## config.mk

```make
export PLATFORM = ihp-sg13g2
export DESIGN_NAME = traffic_phase_controller
export DESIGN_NICKNAME = d
export VERILOG_FILES = /design/src/rtl/traffic_phase_controller.sv
export SDC_FILE = /design/constraint.sdc
export NUM_CORES = 1
export LEC_CHECK = 0
export BUFFER_PORTS_ARGS = -buffer_cell sg13g2_buf_4
export CAP_MARGIN = 20
export CORE_ASPECT_RATIO = 1.2
export CORE_MARGIN = 17
export CORE_UTILIZATION = 27
export CTS_BUF_LIST = sg13g2_buf_8
export DETAILED_ROUTE_END_ITERATION = 7
export PLACE_DENSITY = 0.45
export SLEW_MARGIN = 5
export SYNTH_ARGS = -nofsm -noshare
export SYNTH_HDL_FRONTEND = slang
export SYNTH_SLANG_ARGS = --single-unit
```

## constraint.sdc

```tcl
create_clock -name clk -period 1.45 [get_ports clk]
set_input_delay 0 -clock clk [delete_from_list [all_inputs] [get_ports clk]]
set_output_delay 0 -clock clk [all_outputs]
set_load 0.02 [all_outputs]
```

## src/rtl/traffic_phase_controller.sv

```systemverilog
// Purpose: N-phase traffic-light sequencer (green/extension/yellow/walk/all-red) with built-in tick-based interval timer.
// Latency: state, phase and countdown change on the clock edge where a tick expires them; lamps decode the registered state.
// Backpressure: none; tick, sensor, walk_req and programming writes are accepted on every cycle.
module traffic_phase_controller #(
    parameter int NUM_PHASES = 2,
    parameter int CNT_W      = 8,
    parameter int T_GREEN    = 6,
    parameter int T_EXT      = 3,
    parameter int T_YELLOW   = 2,
    parameter int T_ALLRED   = 1,
    parameter int T_WALK     = 4,
    parameter int SKIP_EMPTY = 0,
    localparam int PW        = (NUM_PHASES > 1) ? $clog2(NUM_PHASES) : 1
) (
    input  logic                  clk,
    input  logic                  reset,
    input  logic                  tick,
    input  logic [NUM_PHASES-1:0] sensor,
    input  logic [NUM_PHASES-1:0] walk_req,
    input  logic                  prog_en,
    input  logic [2:0]            prog_sel,
    input  logic [CNT_W-1:0]      prog_val,
    output logic [2:0]            state,
    output logic [PW-1:0]         phase,
    output logic [NUM_PHASES-1:0] green,
    output logic [NUM_PHASES-1:0] yellow,
    output logic [NUM_PHASES-1:0] red,
    output logic [NUM_PHASES-1:0] walk,
    output logic [NUM_PHASES-1:0] walk_pending,
    output logic [CNT_W-1:0]      remaining
);

    typedef enum logic [2:0] {
        ALLRED = 3'd0,
        GREEN  = 3'd1,
        EXT    = 3'd2,
        YELLOW = 3'd3,
        WALK   = 3'd4
    } stateT;

    stateT                 curState;
    stateT                 nextState;
    logic [PW-1:0]         curPhase;
    logic [PW-1:0]         nextPhase;
    logic [PW-1:0]         rrNext;
    logic [PW-1:0]         skipNext;
    logic [CNT_W-1:0]      remCnt;
    logic [CNT_W-1:0]      entryDur;
    logic [CNT_W-1:0]      durGreen;
    logic [CNT_W-1:0]      durExt;
    logic [CNT_W-1:0]      durYellow;
    logic [CNT_W-1:0]      durAllred;
    logic [CNT_W-1:0]      durWalk;
    logic [NUM_PHASES-1:0] pendReg;
    logic [NUM_PHASES-1:0] pendNext;
    logic [NUM_PHASES-1:0] pendClr;
    logic [NUM_PHASES-1:0] demand;
    logic                  expire;
    logic                  found;
    int                    idx;

    // A programmed duration of zero still has to occupy one tick.
    function automatic logic [CNT_W-1:0] loadVal(input logic [CNT_W-1:0] d);
        return (d == '0) ? CNT_W'(1) : d;
    endfunction

    // Countdown of 1 (or a defensive 0) consumed by a tick ends the current state.
    assign expire = tick && (remCnt <= CNT_W'(1));
    assign demand = sensor | pendReg;

    // Candidate next phases: plain round-robin, and the first demanding phase after the current one.
    always_comb begin
        rrNext   = (curPhase == PW'(NUM_PHASES - 1)) ? '0 : curPhase + 1'b1;
        skipNext = rrNext;
        found    = 1'b0;
        idx      = 0;
        for (int i = 1; i < NUM_PHASES; i++) begin
            idx = (int'(curPhase) + i) % NUM_PHASES;
            if (!found && demand[idx]) begin
                skipNext = PW'(idx);
                found    = 1'b1;
            end
        end
    end

    // Next-state selection on expiry and the duration loaded for the state being entered.
    always_comb begin
        nextState = curState;
        nextPhase = curPhase;
        entryDur  = durAllred;
        if (expire) begin
            case (curState)
                ALLRED: begin
                    nextState = GREEN;
                    nextPhase = (SKIP_EMPTY != 0) ? skipNext : rrNext;
                end
                GREEN:   nextState = sensor[curPhase] ? EXT : YELLOW;
                EXT:     nextState = YELLOW;
                YELLOW:  nextState = pendReg[curPhase] ? WALK : ALLRED;
                WALK:    nextState = ALLRED;
                default: nextState = ALLRED;
            endcase
        end
        case (nextState)
            GREEN:   entryDur = durGreen;
            EXT:     entryDur = durExt;
            YELLOW:  entryDur = durYellow;
            WALK:    entryDur = durWalk;
            default: entryDur = durAllred;
        endcase
    end

    // Walk latch: cleared when its phase enters WALK, but a still-pressed button re-arms it.
    always_comb begin
        pendClr = '0;
        if (expire && (curState == YELLOW) && (nextState == WALK)) begin
            pendClr = NUM_PHASES'(1) << curPhase;
        end
        pendNext = (pendReg & ~pendClr) | walk_req;
    end

    // Sequencer state, owning phase, countdown and walk latches.
    always_ff @(posedge clk or negedge reset) begin
        if (!reset) begin
            curState <= ALLRED;
            curPhase <= PW'(NUM_PHASES - 1);
            remCnt   <= loadVal(CNT_W'(T_ALLRED));
            pendReg  <= '0;
        end else begin
            pendReg <= pendNext;
            if (expire) begin
                curState <= nextState;
                curPhase <= nextPhase;
                remCnt   <= loadVal(entryDur);
            end else if (tick) begin
                remCnt <= remCnt - 1'b1;
            end
        end
    end

    // Duration registers; a write only shows up at the next state entry after it lands.
    always_ff @(posedge clk or negedge reset) begin
        if (!reset) begin
            durGreen  <= CNT_W'(T_GREEN);
            durExt    <= CNT_W'(T_EXT);
            durYellow <= CNT_W'(T_YELLOW);
            durAllred <= CNT_W'(T_ALLRED);
            durWalk   <= CNT_W'(T_WALK);
        end else if (prog_en) begin
            case (prog_sel)
                3'd0:    durGreen  <= prog_val;
                3'd1:    durExt    <= prog_val;
                3'd2:    durYellow <= prog_val;
                3'd3:    durAllred <= prog_val;
                3'd4:    durWalk   <= prog_val;
                default: ;
            endcase
        end
    end

    // Lamp decode of the registered state and owning phase.
    always_comb begin
        green  = '0;
        yellow = '0;
        walk   = '0;
        case (curState)
            GREEN, EXT: green[curPhase]  = 1'b1;
            YELLOW:     yellow[curPhase] = 1'b1;
            WALK:       walk[curPhase]   = 1'b1;
            default:    ;
        endcase
        red = ~(green | yellow);
    end

    assign state        = curState;
    assign phase        = curPhase;
    assign remaining    = remCnt;
    assign walk_pending = pendReg;

endmodule
```

* Yosys cells after proc, flatten, opt, wreduce, memory -nomap -nowiden *
Cells that the tools add are included.
Widths: inputs -> output; s select.

word-level totals
  flip-flop bits (word level) = 54
  input bits = 19

cells by class
  add/sub/neg operators = 2
  magnitude comparators = 3
  equality and inequality tests = 12
  shift operators = 1
  multiplexer cells = 19
  bitwise gates (word level) = 5
  reduce and logical (&&, ||, !) cells = 15

operators with widths
  cell                 count
  $pmux 8 s4           1
  $mux 8               3
  $eq 3x2->1 const B   6
  $pmux 3 s4           1
  $reduce_and 2->1     6
  $eq 3x1->1 const B   3
  $eq 3x3->1 const B   3
  $le 8x1->1 const B   1
  $logic_not 8->1      1
  $mux 2               4
  $sub 8x1->8 const B  1
  $mux 1               7
  $logic_not 3->1      2
  $mux 3               2
  $logic_and 1x1->1    4
  $not 2->2            2
  $or 2x2->2           2
  $and 2x2->2          1
  $lt 1x2->1 const B   1
  $reduce_bool 2->1    1
  $reduce_or 2->1      1
  $shl 1x1->2 const A  1
  $add 1x1->1 const B  1
  $demux 1 s1          1
  $ge 1x1->1 const B   1

* Longest topological paths before layout *
  depth in word-level cells = 11
  gate-level depth with buffers = 10

* Worst setup path before layout *
Ideal clock, no wire load.

  path kind = reg2reg
  start = register remCnt[4], in the netlist remaining[4]
  end = register remCnt[0], in the netlist remaining[0]
  setup time = 0.130 ns
  arrival time = 1.404 ns
  slack = -0.084 ns
  stages on the path, launching flop included = 11
  buffers on the path = 2
  clock period less this slack = 1.534 ns
  cells stage by stage = dfrbpq_1 nor4_2 and3_1 buf_8 mux2_2 buf_8 or2_1 nand3_1 nand3_1 nor4_1 a22oi_1

between the ends
  word-level cells in the longest chain between the ends = 8

RTL lines
  item                                      line  text
  start, declared                           47    logic [CNT_W-1:0] remCnt;
  start signal, assigned                    127   remCnt <= loadVal(CNT_W'(T_ALLRED));
  start signal, assigned                    134   remCnt <= loadVal(entryDur);
  start signal, assigned                    136   remCnt <= remCnt - 1'b1;
  $le 8x1->1 *                              68    assign expire = tick && (remCnt <= CNT_W'(1));
  $logic_and 1x1->1 *                       68
  $mux 3                                    91    if (expire) begin
  $eq 3x3->1, or another cell as far along  104   case (nextState)
  $pmux 8 s4                                104
  $logic_not 8->1                           64    return (d == '0) ? CNT_W'(1) : d;
  $mux 8                                    64
  $mux 8                                    131   if (expire) begin

Every way passes the cells marked *; elsewhere a longest branch is shown, timed or not.
A chain may end at the register's enable or synchronous reset.

* Final worst setup path *
  start = register remCnt[3], in the netlist remaining[3]
  end = register remCnt[0], in the netlist remaining[0]

The elaborated chain is that of the path after synthesis.

==> metrics list <==
- By area the synthesized netlist is led by dfrbpq_1 (51%), mux2_1 (14%), o21ai_1 (5.9%), nand2_1 (4.7%), nor2_1 (2.4%).
- FF-to-FF setup slack: -0.13 ns
* TritonCTS clock tree: done
- The initial utilization of the core area, before any placement, comes to around 28%.
* Antenna cells: 0
* Type of element launching the critical path: register
- Total placed instance area: 6153 um2
- The critical path starts at remaining[3].
* Netlist area before placement: between 5000 and 6000 um2
- Max Fanout on Critical Path: 6
- Total half-perimeter wirelength after legalization and detailed placement: ~9000 um
* Number of global-route vias before repair: approximately 2700
- ANT nets after route: 0
- Critical register-to-register path startpoint: remaining[3]
- The final reports fail on setup timing.
* Port Buffers: 40
- Clock tree synthesis found a total of between 50 and 60 sinks.
* Flop and latch count out of synthesis: 54
- Setup slack after placement: -0.1763 ns
- Cell count of the worst reg-to-reg path: 9
- Distinct cells, synth: 30
- For this run, the slowest stage of the critical path takes 0.23 ns.
- Worst-path cell with the longest stage delay: mux2_2
- Maximum number of pins on one net before global-route repair: 9
- Total die area: 29910 um2
- Setup repair after global routing could not meet its margin everywhere.
* Overall global routing resource usage: about 5.4%
* Post-synthesis sequential area ratio: between 50% and 60%
* Grt ovf: 0
* Share of post-route cells with drive strength above 1: around a fifth
- The first detailed-routing pass took 4 iterations.
* Area fraction of the dominant cell type after synthesis: around half
* Cell at the root of the clock tree: buf_8
- The initialized floorplan defines 39 standard-cell rows.
- Worst relative slew slack: between 80 and 90%
- The number of antenna violations at the first check in global routing is 0.
- Top cell by count, worst path: nor4_2
- The worst setup path is of the register to register kind.
- Of all cell types, the one taking the most synthesized area is dfrbpq_1.
- Max Clock Freq: between 600 and 700 MHz
- After layout, the worst setup slack is -0.1289 ns.
* Power density cells: between 700 and 800 nW/um2
- In this run the critical register-to-register path is captured at remaining[0].
- H-tree levels: 3
- In this run the worst hold path is classified as primary input to asynchronous set/reset pin.
- Highest ir drop seen on vdd: around 7.3 mV
- Max-cap violations in this run came to 0.
* Number of max-slew violations in the final report: 0
- Registers take 2651 um2.
- Detailed-route via count: about 2500
* Total of fill cells in the finished design: about 1200
- The number of clock buffers added by TritonCTS is 9.
- Total number of tap cells: 0
- DR WL/cell: about 27 um
* LEAKAGE: roughly 780 nW
- Final Hold Viols: 0
- Synthesized area per cell: around 18 um2
- Measured slew at the worst slew-check pin: roughly 0.3 ns
* Core region area: between 15000 and 20000 um2
* Layout overhead on the synthesized area: 28.91%
* Clk buf depth: 2
* Global-route wire length before repair: around 18000 um
- Post-route clock period utilization: 108.9%
- Measured along the y axis, the die boundary spans approximately 190 um.
- Final estimated routing congestion in global placement: 0.4709
- Final net count: between 400 and 500
- The most used flip-flop cell after synthesis is dfrbpq_1.
* Series of cell instances along the critical path: nor4_2 > and3_2 > mux2_2 > buf_1 > mux2_1 > nand2_1 > nand3_1 > nor4_2 > a22oi_1
* Syn. warnings: 1
* Crit path max-delay family: simple AND/OR/NAND/NOR gates
* Number of standard cells after synthesis: about 290
* Number of I/O pins: 41
- Max-fanout violation count: 0
- After detailed routing, the total wire length is roughly 11000 um.
- Arrival time at the worst endpoint: between 1.5 and 2 ns
- Setup skew after layout: approximately 0.0037 ns
- Worst-skew pair later-pin latency: 0.18 ns
- Counting every net in the synthesized netlist gives around 310.
* Post-route cell area: roughly 6700 um2
- Area taken by multi-input logic gates: 2339 um2
* Floorplan die width: between 150 and 200 um
- WP buf/inv: 1
- Number of setup violations in the final report: 8
- Worst Path Required: 1.51 ns
- Fin crit period: about 1.6 ns
- For this block, the initial DRC count from the detailed router was ~130.
- Vias per Instance: 5.960
* Result of the run: finished with violations
- Crit path capture type: register
- Final hold slack: 0.01864 ns
- Post-detailed-route DRC marker count: 0
- Clock-pin slew was measured on the worst setup and hold paths at 0.03 ns.
-- cells in the final DEF, fill, tap and decap left out, types with 2 or more instances in the layout --
cell / instances
inv_1: 21
buf_1: 62
a22oi_1: 11
nor2_1: 17
dfrbpq_1: 51
or2_1: 7
buf_2: 13
nor3_1: 7
and2_1: 7
nand2_2: 3
a21oi_1: 7
and3_1: 2
nand4_1: 2
dfrbpq_2: 3
nor4_2: 2
a221oi_1: 6
o21ai_1: 34
nand3b_1: 4
nand2b_1: 2
buf_8: 12
nor2b_1: 3
xnor2_1: 3
nand3_1: 9
dlygate4sd3_1: 7
a21o_1: 2
mux2_1: 41
buf_4: 44
nand2_1: 32
-- flip-flops by register name, summed over array words and instances (netlist names) --
name          count
durAllred         8
durExt            8
durGreen          8
durWalk           8
durYellow         8
phase             1
remaining         8
state             3
walk_pending      2
-- stage by stage --
stage,setup TNS [ns],utilization [%],total power (W),instances
3_3_place_gp,-0.7415,33.06,0.003827,380
6_report,-0.8452,36.04,0.004735,421
5_1_grt,-1.845,36.04,0.004979,421
4_1_cts,-0.9049,35.72,0.004755,419
2_1_floorplan,-0.07653,-,0.003240,292
3_5_place_dp,-0.8792,33.06,0.003833,380
-- cells in the mapped netlist, types with 4 or more instances --
cell type  instances
buf_1             11
or2_1              7
a221oi_1           6
nand2_1           34
nand3b_1           4
o21ai_1           34
mux2_1            41
nor2_1            17
nand3_1            9
inv_1             14
a21oi_1            7
a22oi_1           11
and2_1             7
nor3_1             8
dfrbpq_1          54
-- worst max path at each step --
stage | slack (ns) | end | cells after the start
after floorplan | -0.07 | remaining[0] | 10
after global placement | -0.16 | remaining[0] | 9
after detailed placement | -0.18 | remaining[0] | 9
after CTS | -0.15 | remaining[0] | 9
after global routing | -0.25 | remaining[0] | 11
final | -0.13 | remaining[0] | 9
-- layout make-up --
cell class	instances	share of cell area, %
Inverter	14	1.136
Clock inverter	7	0.5680
Clock buffer	9	3.165
Sequential cell	54	39.52
Multi-Input combinational cell	208	34.87
Timing Repair Buffer	129	20.75
-- layer usage --
metal	part of all wire, %	track usage (%)	wire, um	vias up
Metal1	-	-	-	1325
Metal2	52	13.49	5879	1125
Metal3	45	8.417	5082	59
Metal4	3.7	0.4007	425	0
Metal5	0	0	0	-
-- worst reg2reg max path: cells and delay by family, from the launching register on --
family | cells | stage delay (ns)
simple gates | 5 | 0.72
mux | 2 | 0.36
flops | 1 | 0.18
buf+inv | 1 | 0.10
compound gates | 1 | 0.09
-- timing repair --
item | 4_1_cts | 5_1_grt
setup buffers | 16 | 3
endpoints found under the setup margin | 8 | 8
pin swaps | 14 | 11
hold buffers | 7 | 0
hold endpoints to repair | 9 | 0
gates resized for setup | 3 | 9
-- where the power goes --
group,switching [W],total (W),internal [W]
clock,0.000395,0.000868,0.000472
sequential,0.000136,0.00259,0.00245
combinational,0.000631,0.00128,0.000646
total,0.00116,0.00473,0.00357
-- cells by family (layout without fill, tap and decap cells) --
family,count (synthesis),in the layout,synth area share (%)
multiplexers,42,42,14.68
XOR/XNOR,4,4,1.116
flip-flops,54,54,50.84
AO/OA/AOI/OAI,60,60,11.60
AND/OR/NAND/NOR,102,102,17.05
buffers and inverters,30,159,4.707
(Power assumes the default switching activity.)
